## config.mk

```make
export PLATFORM = ihp-sg13g2
export DESIGN_NAME = branch_outcome_tracker
export DESIGN_NICKNAME = d
export VERILOG_FILES = /design/src/rtl/branch_outcome_tracker.sv
export SDC_FILE = /design/constraint.sdc
export NUM_CORES = 1
export LEC_CHECK = 0
export ABC_CLOCK_PERIOD_IN_PS = 1390
export BUFFER_PORTS_ARGS = -buffer_cell sg13g2_buf_2
export CAP_MARGIN = 20
export CORE_UTILIZATION = 40
export DETAILED_ROUTE_END_ITERATION = 8
export GPL_TIMING_DRIVEN = 1
export PLACE_DENSITY = 0.73
export REMOVE_ABC_BUFFERS = 1
export SYNTH_ARGS = -nofsm -noshare
export SYNTH_HDL_FRONTEND = slang
export SYNTH_SLANG_ARGS = --single-unit
```

## constraint.sdc

```tcl
create_clock -name clk -period 1.39 [get_ports clk]
set_input_delay 0.3475 -clock clk [delete_from_list [all_inputs] [get_ports clk]]
set_output_delay 0.3475 -clock clk [all_outputs]
set_load 0.02 [all_outputs]
```

## src/rtl/branch_outcome_tracker.sv

```systemverilog
// Branch outcome tracker: IF prediction, ID/EX prediction records,
// EX resolution with predictor training/rollback, flush and redirect.
module branch_outcome_tracker #(
   parameter int JUMP_STATUS_COUNTER_WIDTH = 2,
   parameter int STAT_WIDTH                = 16
) (
   input  logic                                 clk,
   input  logic                                 rst_n,
   input  logic                                 PL_stall,
   input  logic                                 is_branch_if,
   input  logic [JUMP_STATUS_COUNTER_WIDTH-1:0] HP_count,
   input  logic [31:0]                          pc_if,
   input  logic [31:0]                          target_if,
   input  logic                                 ex_resolve,
   input  logic                                 ex_taken,
   output logic                                 predict_taken_if,
   output logic                                 corrected_en,
   output logic                                 corrected_result,
   output logic                                 rollback_en_ex,
   output logic                                 rollback_en_id,
   output logic                                 prediction_result_branch_failed,
   output logic                                 flush,
   output logic                                 redirect_valid,
   output logic [31:0]                          redirect_pc,
   output logic [STAT_WIDTH-1:0]                branch_cnt,
   output logic [STAT_WIDTH-1:0]                mispredict_cnt
);

   typedef enum logic {
      RUN     = 1'b0,
      RECOVER = 1'b1
   } state_t;

   state_t r_state;
   state_t w_state_nxt;

   logic        r_id_valid;
   logic        r_id_pred;
   logic [31:0] r_id_pc;
   logic [31:0] r_id_tgt;

   logic        r_ex_valid;
   logic        r_ex_pred;
   logic [31:0] r_ex_pc;
   logic [31:0] r_ex_tgt;

   logic [STAT_WIDTH-1:0] r_branch_cnt;
   logic [STAT_WIDTH-1:0] r_mispredict_cnt;

   logic        w_accept;
   logic        w_correct;
   logic        w_mispredict;
   logic [31:0] w_fallthru;
   logic        w_unused_count;

   // Only the sign bit of the saturating counter drives the decision.
   assign w_unused_count   = ^HP_count;
   assign predict_taken_if = is_branch_if & HP_count[JUMP_STATUS_COUNTER_WIDTH-1];

   assign w_accept     = ex_resolve & r_ex_valid & (r_state == RUN);
   assign w_correct    = w_accept & (ex_taken == r_ex_pred);
   assign w_mispredict = w_accept & (ex_taken != r_ex_pred);
   assign w_fallthru   = r_ex_pc + 32'd4;

   always_ff @(posedge clk) begin
      if (!rst_n) begin
         r_state <= RUN;
      end else begin
         r_state <= w_state_nxt;
      end
   end

   always_comb begin
      w_state_nxt                     = r_state;
      corrected_en                    = 1'b0;
      corrected_result                = 1'b0;
      rollback_en_ex                  = 1'b0;
      rollback_en_id                  = 1'b0;
      prediction_result_branch_failed = 1'b0;
      flush                           = 1'b0;
      redirect_valid                  = 1'b0;
      redirect_pc                     = 32'd0;
      unique case (r_state)
         RUN: begin
            if (w_correct) begin
               corrected_en     = 1'b1;
               corrected_result = ex_taken;
            end
            if (w_mispredict) begin
               rollback_en_ex                  = 1'b1;
               rollback_en_id                  = r_id_valid;
               prediction_result_branch_failed = r_ex_pred;
               flush                           = 1'b1;
               redirect_valid                  = 1'b1;
               redirect_pc = ex_taken ? r_ex_tgt : w_fallthru;
               w_state_nxt                     = RECOVER;
            end
         end
         RECOVER: begin
            w_state_nxt = RUN;
         end
         default: begin
            w_state_nxt = RUN;
         end
      endcase
   end

   // A flush kills both in-flight records even when the pipe is stalled.
   always_ff @(posedge clk) begin
      if (!rst_n) begin
         r_id_valid <= 1'b0;
         r_id_pred  <= 1'b0;
         r_id_pc    <= 32'd0;
         r_id_tgt   <= 32'd0;
         r_ex_valid <= 1'b0;
         r_ex_pred  <= 1'b0;
         r_ex_pc    <= 32'd0;
         r_ex_tgt   <= 32'd0;
      end else begin
         if (!PL_stall) begin
            r_id_valid <= is_branch_if;
            r_id_pred  <= predict_taken_if;
            r_id_pc    <= pc_if;
            r_id_tgt   <= target_if;
            r_ex_valid <= r_id_valid;
            r_ex_pred  <= r_id_pred;
            r_ex_pc    <= r_id_pc;
            r_ex_tgt   <= r_id_tgt;
         end
         if (w_mispredict) begin
            r_id_valid <= 1'b0;
            r_ex_valid <= 1'b0;
         end
      end
   end

   always_ff @(posedge clk) begin
      if (!rst_n) begin
         r_branch_cnt     <= '0;
         r_mispredict_cnt <= '0;
      end else begin
         if (w_accept && !(&r_branch_cnt)) begin
            r_branch_cnt <= r_branch_cnt + 1'b1;
         end
         if (w_mispredict && !(&r_mispredict_cnt)) begin
            r_mispredict_cnt <= r_mispredict_cnt + 1'b1;
         end
      end
   end

   assign branch_cnt     = r_branch_cnt;
   assign mispredict_cnt = r_mispredict_cnt;

endmodule

```

==> metrics.txt, run 1 <==
status=finished with violations; failing checks=fanout limit, setup timing; GP Congestion=0.528; length of routed Metal3 wiring=13.5 mm; P_int=10.3 mW; pin count of the biggest net entering global routing=17; register area=0.00808 mm²; Max Fclk=0.507 GHz; final setup margin=-582 ps; Final TNS setup=-14330 ps; total number of vias=7288; Avg Cell Area, Syn=15.9 µm²; DR DRC count=0; R2R Setup Slk=-20 ps; # Taps=0; Power Dens Cells=573 mW/mm²; Metal2 wire length=17.4 mm; TritonRoute pass-1 iters=4; crit path time final=1970 ps; Clk Latency, worst-skew pair=370 ps; post-synthesis instance total=959; ANT cells=0; Sink Count=165; die height=230 µm; GRT Total Usage=7.75%; CP startpoint kind=register; synthesized flop and latch total=165; Ports=144; WL Metal4=278 µm; cell with the most instances after synthesis=a21oi_1; Tcrit/Tclk final=142%; RSZ-0062 raised after global routing=true; max-slew violation count=0; HP Class=in2reg; Peak VDD IR=7740 µV; Die W=230 µm; Root Driver=buf_8; IO buf count=142; hpwl dp=23.4 mm; final hold vios=0; grt Metal3 use=12.5%; num rows=51; dominant cell type by area after synthesis=dfrbpq_1; count of cell types in the netlist=33; max-fanout violation count=1; sw frac=15.7%; global routing usage on Metal4=0%; Synth top cells by count=a21oi_1 (171), dfrbpq_1 (165), nand2_1 (159), nand2b_1 (132), buf_1 (68); Place WS=-231 ps; Max clock buf depth=3; Crit Path Category=reg2out; WP data arrival=1620 ps; share of layout cells above drive strength 1=22.0%; grt Metal2 use=19.2%; Critical Path RT=1040 ps; Logic pwr share=4.9%; P&R area growth vs syn=39.9%; # H-tree levels=5; vias in the first global route=7743; ys flop type=dfrbpq_1; Multi-input gate area=0.00669 mm²; max_cap viols=0; area of the core=0.0376 mm²; Avg WL per Cell=21.9 µm; busiest grt layer=Metal2; register area share after synthesis=52.9%; Clock power frac=40.6%; Nets=1495; DRT Wirelength=31.2 mm; slew margin rel.=87.4%; drt via density=5.11; largest cells by area after synthesis=dfrbpq_1 (53%), a21oi_1 (10%), nand2b_1 (7.8%); Post-CTS Hold Fix Bufs=0; initial antenna violation count=0; Leak=1150 nW; TritonCTS Buffers=49; Initial Utilization=40.7%; Post-Route Skew=7.33 ps; clock-pin slew on the worst setup and hold paths=30 ps; Worst setup EP type=output pin; sequential share of power=54.4%; Netlist Area Pre-Place=0.0153 mm²; global-route congestion overflow total=0; CTS tree=done; fillers=2067; Ys Warns=1; DIE AREA=0.0531 mm²; Max Fanout on Critical Path=3; Worst-Margin Slew=317 ps; NetSw=1.93 mW; area share of the leading cell type in the synthesized netlist=52.9%; post-layout utilization of the core=56.9%; power after layout=12.3 mW; Final ANT Viol Nets=0; count of final setup violators=41; initial DRC count=306; global-route wire length before repair=49.2 mm
[cell type report]
type | count | share of cell area (%)
repair buffers | 329 | 17.5
tie cells | 165 | 5.60
inverters | 20 | 0.535
flip-flops and latches | 165 | 37.8
clock buffers | 49 | 7.04
multi-input cells | 693 | 31.3
clock inverters | 5 | 0.127
[layer usage]
layer | vias up | part of all wire [%]
Metal1 | 4061 | -
Metal2 | 3184 | 56
Metal3 | 43 | 43
Metal4 | 0 | 0.89
Metal5 | - | 0
[power by group through the flow]
stage	Sequential (mW)	Combinational, mW	Clock, mW
after floorplan	6.71	0.278	0
after global placement	6.72	0.562	0
after detailed placement	6.72	0.573	0
after CTS	6.67	0.597	5.06
after global routing	6.67	0.679	5.28
final	6.67	0.605	4.98
[final timing paths]
kind                              startpoint            endpoint  cells after the start
worst max register to register       r_state  mispredict_cnt[13]                     10
worst min-delay path               pc_if[12]         r_id_pc[12]                      3
worst min register to register  r_id_tgt[14]        r_id_tgt[14]                      2
worst max-delay path              r_ex_pc[5]     redirect_pc[23]                      9
[metrics by stage]
step	std cells	area (µm²)	hold slack [ps]
6_report	1426	21400	155
5_1_grt	1426	21400	121
4_1_cts	1419	21100	124
3_5_place_dp	1351	18700	289
3_3_place_gp	1351	18700	283
2_1_floorplan	1043	15800	272
[kinds of logic after synthesis]
kind of cell           count (synthesis)  synth area share (%)
AND/OR/NAND/NOR                      448                  25.5
XOR/XNOR                              46                  4.37
flip-flops                           165                  52.9
other                                  1                0.0475
multiplexers                           3                 0.356
AO/OA/AOI/OAI                        196                  11.8
buffers and inverters                100                  5.00
[sequential cells by signal, indices dropped and copies added (netlist names)]
register	cells
r_ex_pc	32
r_ex_tgt	32
r_id_pc	32
r_id_tgt	32
branch_cnt	16
mispredict_cnt	16
r_ex_pred	1
r_ex_valid	1
r_id_pred	1
r_id_valid	1
r_state	1
[timing repair]
| item | CTS | global route |
|---|---|---|
| cloned | 0 | 0 |
| setup endpoints to repair | 39 | 50 |
| setup buffers | 14 | 12 |
| gates resized for setup | 83 | 28 |
| pin swaps | 36 | 24 |
[cells in the final DEF (no fill, tap or decap), types with 33 or more instances in the layout]
| cell type | Yosys | final |
|---|---|---|
| buf_1 | 68 | 120 |
| nor2_1 | 49 | 41 |
| buf_8 | 2 | 77 |
| dfrbpq_1 | 165 | 165 |
| tiehi | 1 | 165 |
| buf_2 | 6 | 147 |
| a21oi_1 | 171 | 153 |
| xnor2_1 | 33 | 33 |
| nand2b_1 | 132 | 132 |
| nand2_1 | 159 | 157 |
[worst max-delay path, stage by stage, from the launching register on]
cell      delay, ps
dfrbpq_1        180
and4_2          200
nand4_1         110
buf_4           120
buf_1            80
buf_8            80
nor3_2           90
mux2_1          180
a21oi_2         110
buf_8           100
(Power assumes the default switching activity.)
==> run 2: changes to the inputs <==
- RECOVER_POWER: unset -> 100
==> run 2 against run 1 <==
  * Core utilization shrank 0.97 points
  * Final cell count is the same
  * Critical path type unchanged
  * Clock power is essentially flat
  * Largest power group unchanged
  * Register-to-register slack got worse by 30 ps
  * The run still ends with fanout limit, setup timing unresolved
  * Setup slack got worse by 5.6 ps
==> metrics.txt, run 2 (synthesis results as in run 1) <==
status=finished with violations (unchanged); failing checks=fanout limit, setup timing (unchanged); Power Dens Cells=582 mW/mm² (was 573 mW/mm²); num rows=51 (unchanged); R2R Setup Slk=-50 ps (was -20 ps); WP data arrival=1630 ps (was 1620 ps); worst hold path cell count=3 (unchanged); crit path time final=1980 ps (was 1970 ps); RSZ-0062 raised after global routing=true (unchanged); slew margin rel.=87.5% (was 87.4%); Root Driver=buf_8 (unchanged); DR DRC count=0 (unchanged); Multi-input gate area=0.00669 mm² (about the same); Final ANT Viol Nets=0 (unchanged); CTS tree=done (unchanged); P_int=10.3 mW (about the same); worst reg2reg path depth=10 (unchanged); drt via density=5.15 (was 5.11); CP bufs+invs=4 (unchanged); Initial Utilization=40.7% (unchanged); # H-tree levels=5 (unchanged); GP Congestion=0.528 (unchanged); Max clock buf depth=3 (unchanged); Clk Latency, worst-skew pair=370 ps (about the same); Final TNS setup=-15170 ps (was -14330 ps); initial DRC count=299 (was 306); Logic pwr share=4.6% (was 4.9%); IO buf count=142 (unchanged); hold slack=155 ps (about the same); ANT cells=0 (unchanged); CP startpoint kind=register (unchanged); register area=0.00808 mm² (unchanged); Avg WL per Cell=21.8 µm (was 21.9 µm); Worst setup EP type=output pin (unchanged); GRT Total Usage=7.75% (unchanged); Post-CTS Hold Fix Bufs=0 (unchanged); # Taps=0 (unchanged); HP Class=in2reg (unchanged); vias in the first global route=7743 (unchanged); Peak VDD IR=9230 µV (was 7740 µV); power after layout=12.2 mW (was 12.3 mW); Tcrit/Tclk final=142% (about the same); Die W=230 µm (unchanged); slowest stage delay, CP=200 ps (about the same); max-slew violation count=0 (unchanged); Clock power frac=40.8% (was 40.6%); P&R area growth vs syn=37.5% (was 39.9%); Hold Crit Start=pc_if[12] (unchanged); Ports=144 (unchanged); final hold vios=0 (unchanged); CP most frequent cell=buf_8 (unchanged); reg2reg start=r_state (unchanged); Sink Count=165 (unchanged); global-route congestion overflow total=0 (unchanged); sequential share of power=54.6% (was 54.4%); Post-Route Skew=7.60 ps (was 7.33 ps); max_cap viols=0 (unchanged); TritonCTS Buffers=49 (unchanged); Leak=1160 nW (was 1150 nW); DRT Wirelength=31.1 mm (was 31.2 mm); hpwl dp=23.4 mm (unchanged); commonest cells after routing, fill and taps aside=buf_1 (187), dfrbpq_1 (165), tiehi (165) (was dfrbpq_1 (165), tiehi (165), nand2_1 (157)); initial antenna violation count=0 (unchanged); Max Fanout on Critical Path=3 (unchanged); Max Fclk=0.506 GHz (was 0.507 GHz); RR Endpoint=mispredict_cnt[13] (unchanged); global-route wire length before repair=49.2 mm (unchanged); Critical Path RT=1040 ps (about the same); pin count of the biggest net entering global routing=17 (unchanged); post-layout utilization of the core=55.9% (was 56.9%); count of final setup violators=46 (was 41); total number of vias=7345 (was 7288); die height=230 µm (unchanged); sw frac=15.7% (about the same); most common library cell in the layout ignoring fill and taps=buf_1; final setup margin=-588 ps (was -582 ps); share of layout cells above drive strength 1=17.3% (was 22.0%); critical path cell sequence=and4_2, nand4_1, buf_4, buf_1, buf_8, nor3_2, mux2_1, a21oi_2, buf_8 (unchanged); Crit Path Category=reg2out (unchanged); DIE AREA=0.0531 mm² (unchanged); NetSw=1.92 mW (was 1.93 mW); clock-pin slew on the worst setup and hold paths=30 ps (about the same); Hold Path End=r_id_pc[12] (unchanged); Nets=1495 (unchanged); Place WS=-231 ps (unchanged); max-fanout violation count=1 (unchanged); CP max-delay cell=and4_2 (unchanged); area of the core=0.0376 mm² (unchanged); crit-path leading delay family=simple AND/OR/NAND/NOR gates (unchanged); fillers=2125 (was 2067); TritonRoute pass-1 iters=4 (unchanged); Worst-Margin Slew=312 ps (was 317 ps)
[run 2: cell count changes in the layout (fill, tap and decap cells not counted)]
| cell | before | now |
|---|---|---|
| buf_2 | 147 | 97 |
| nor3_2 | 14 | 13 |
| buf_16 | 24 | 23 |
| inv_4 | 1 | 0 |
| nor3_1 | 6 | 7 |
| buf_1 | 120 | 187 |
| buf_8 | 77 | 65 |
| inv_2 | 0 | 1 |
| buf_4 | 10 | 6 |
[run 2: through the flow]
stage	instance area, µm²	std cells
6_report	21000	1426
5_1_grt	21000	1426
4_1_cts	21100	1419
2_1_floorplan	15800	1043
3_3_place_gp	18700	1351
3_5_place_dp	18700	1351
[run 2: worst register-to-register path: cells and delay by family (launching register included)]
kind	cells	stage delay (ps)
flops	1	160
xor+xnor	1	120
buf+inv	5	490
simple gates	4	540
[run 2: cell type report]
cell class                      count  area share [%]
Clock buffer                       49            7.16
Clock inverter                      5           0.130
Tie cell                          165            5.70
Sequential cell                   165            38.5
Multi-Input combinational cell    693            31.8
Inverter                           20           0.527
Timing Repair Buffer              329            16.2
[run 2: worst max path at each step]
stage | from | endpoint | slack, ps | depth (start not counted)
floorplan | rst_n | mispredict_cnt[2] | -670 | 2
CTS | r_ex_pc[10] | redirect_pc[30] | -610 | 8
global route | r_ex_pc[10] | redirect_pc[23] | -730 | 9
detailed placement | r_ex_pc[9] | redirect_pc[30] | -230 | 8
global placement | r_ex_pc[10] | redirect_pc[30] | -190 | 8
finish | r_ex_pc[5] | redirect_pc[23] | -590 | 9
[run 2: what timing repair did]
action	in CTS	in global routing
pin swaps	36	24
setup endpoints to repair	39	50
setup buffers	14	12
cloned	0	0
resized for setup	83	28
[run 2: power groups by stage]
stage | sequential (mW) | combinational [mW] | clock [mW]
detailed placement | 6.72 | 0.573 | 0
floorplan | 6.71 | 0.278 | 0
finish | 6.67 | 0.568 | 4.98
CTS | 6.67 | 0.597 | 5.06
global placement | 6.72 | 0.562 | 0
global route | 6.67 | 0.642 | 5.28
[run 2: metal layers]
metal   share of wire (%)  wire (µm)  up-vias  track usage (%)
Metal5                  0          0        -                0
Metal4                1.2        366        0                0
Metal2                 55      17200     3228             19.2
Metal1                  -          -     4058                -
Metal3                 43      13500       59             12.5
==> run 3: changes to the inputs <==
- ABC_CLOCK_PERIOD_IN_PS: 1390 -> 2500
- CAP_MARGIN: 20 -> 0
- PLACE_DENSITY: 0.73 -> 0.71
- clock period: 1.39 -> 2.5 ns (I/O delays scaled with it)
==> run 3 against run 2 <==
  * Clock skew barely moved
  * Highest routed layer unchanged
  * Critical endpoint is now redirect_pc[29]
  * Register-to-register slack better by 1100 ps
  * The run ends with fanout limit unresolved
  * Sequential cell count unchanged
  * Largest cell class unchanged
  * Non-clock buffer count down 83
==> metrics.txt, run 3 (synthesis results as in run 1) <==
DIE AREA=0.0531 mm² (unchanged); Ports=144 (unchanged); Die W=230 µm (unchanged); Initial Utilization=40.7% (unchanged); R2R Setup Slk=1000 ps (was -50 ps); Tcrit/Tclk final=93.6%; Power Dens Cells=351 mW/mm² (was 582 mW/mm²); Max Fanout on Critical Path=7 (was 3); crit-path leading delay family=buffers and inverters (was simple AND/OR/NAND/NOR gates); HP Class=reg2reg (was in2reg); CP bufs+invs=4 (unchanged); RSZ-0062 raised after global routing=false (was true); max-slew violation count=0 (unchanged); area of the core=0.0376 mm² (unchanged); # H-tree levels=5 (unchanged); Max Fclk=0.428 GHz; Worst setup EP type=output pin (unchanged); Final ANT Viol Nets=0 (unchanged); crit path time final=2340 ps; Root Driver=buf_8 (unchanged); Avg WL per Cell=21.8 µm (about the same); Worst-Margin Slew=465 ps (was 312 ps); fillers=2241 (was 2125); Clk Latency, worst-skew pair=370 ps (about the same); postcts setup bufs=0 (was 14); Sink Count=165 (unchanged); DRT Wirelength=29.2 mm (was 31.1 mm); Post-Route Skew=7.64 ps (was 7.60 ps); Critical Path RT=1880 ps (was 1040 ps); status=finished with violations (unchanged); die height=230 µm (unchanged); # Taps=0 (unchanged); TritonRoute pass-1 iters=4 (unchanged); max_cap viols=0 (unchanged); commonest cells after routing, fill and taps aside=a21oi_1 (171), dfrbpq_1 (165), tiehi (165), buf_1 (165), nand2_1 (159) (was buf_1 (187), dfrbpq_1 (165), tiehi (165)); share of layout cells above drive strength 1=10.2% (was 17.3%); max-fanout violation count=1 (unchanged); GP Congestion=0.509 (was 0.528); most common library cell in the layout ignoring fill and taps=a21oi_1 (was buf_1); initial antenna violation count=0 (unchanged); Crit Path Category=in2out (was reg2out); vias in the first global route=7152 (was 7743); ANT cells=0 (unchanged); CP most frequent cell=buf_2 (was buf_8); GRT Total Usage=7.28% (was 7.75%); slowest stage delay, CP=190 ps (was 200 ps); TritonCTS Buffers=49 (unchanged); CP startpoint kind=input pin (was register); total number of vias=6936 (was 7345); drt via density=5.16 (was 5.15); P&R area growth vs syn=26.1% (was 37.5%); CP max-delay cell=or2_1 (was and4_2); final hold vios=0 (unchanged); global-route wire length before repair=46.1 mm (was 49.2 mm); power after layout=6.76 mW (was 12.2 mW); Leak=1220 nW (was 1160 nW); DR DRC count=0 (unchanged); count of final setup violators=0 (was 46); clock-pin slew on the worst setup and hold paths=30 ps (about the same); Max clock buf depth=3 (unchanged); global-route congestion overflow total=0 (unchanged); Nets=1412 (was 1495); IO buf count=142 (unchanged); initial DRC count=303 (was 299); WP data arrival=1710 ps (was 1630 ps); hpwl dp=22.8 mm (was 23.4 mm); Peak VDD IR=4120 µV (was 9230 µV); num rows=51 (unchanged); slew margin rel.=81.5% (was 87.5%); failing checks=fanout limit (was fanout limit, setup timing); critical path cell sequence=buf_2, xnor2_1, or2_1, inv_2, buf_2, nand3b_1, mux2_1, nand2_1, buf_1 (was and4_2, nand4_1, buf_4, buf_1, buf_8, nor3_2, mux2_1, a21oi_2, buf_8); hold slack=295 ps (was 155 ps); CTS tree=done (unchanged); pin count of the biggest net entering global routing=17 (unchanged)
==> run 3: path summary, 6_finish.rpt <==
path	startpoint	end	cells after the start
setup / recovery	ex_taken	redirect_pc[29]	9
hold / removal	r_ex_tgt[0]	r_ex_tgt[0]	2
setup reg to reg	r_ex_valid	branch_cnt[9]	7
hold reg to reg	r_ex_tgt[0]	r_ex_tgt[0]	2
==> run 3: metrics by stage <==
stage | utilization, % | instances | TNS (ps) | setup WS [ps] | instance area, µm²
after floorplan | - | 1043 | -3.65 | -3.65 | 15800
after global placement | 47.6 | 1289 | 0 | 136 | 17900
after detailed placement | 47.6 | 1289 | 0 | 138 | 17900
after CTS | 51.7 | 1343 | 0 | 35.8 | 19400
after global routing | 51.3 | 1343 | 0 | 17.7 | 19300
final | 51.3 | 1343 | 0 | 161 | 19300
==> run 3: final cells by class <==
type | count | area (µm²) | area share (%)
Sequential cell | 165 | 8080 | 42.0
Tie cell | 165 | 1200 | 6.22
Inverter | 20 | 111 | 0.575
Clock inverter | 5 | 27.2 | 0.141
Multi-Input combinational cell | 693 | 6390 | 33.2
Timing Repair Buffer | 246 | 1950 | 10.1
Clock buffer | 49 | 1500 | 7.81
==> run 3: worst register-to-register path: stages, from the launching register on <==
cell      delay, ps
dfrbpq_1        180
nand3b_1        100
buf_1           140
buf_1           150
nor3_1          390
nand4_1         220
xor2_1          130
nor2_1           60
==> run 3: report_power, final <==
| part | switching [mW] | internal, mW |
|---|---|---|
| sequential | 0.0332 | 3.68 |
| clock | 0.864 | 1.90 |
| combinational | 0.158 | 0.122 |
==> run 3: timing repair <==
action                     in CTS  in global routing
setup endpoints to repair       0                  3
hold buffers                    0                  0
gates resized for setup         0                  4
==> run 3: per-layer routing <==
layer	global-route usage (%)	routed length (µm)	up-vias
Metal1	-	-	3890
Metal2	18.3	16200	2999
Metal3	11.5	12800	47
Metal4	0	305	0
Metal5	0	0	-
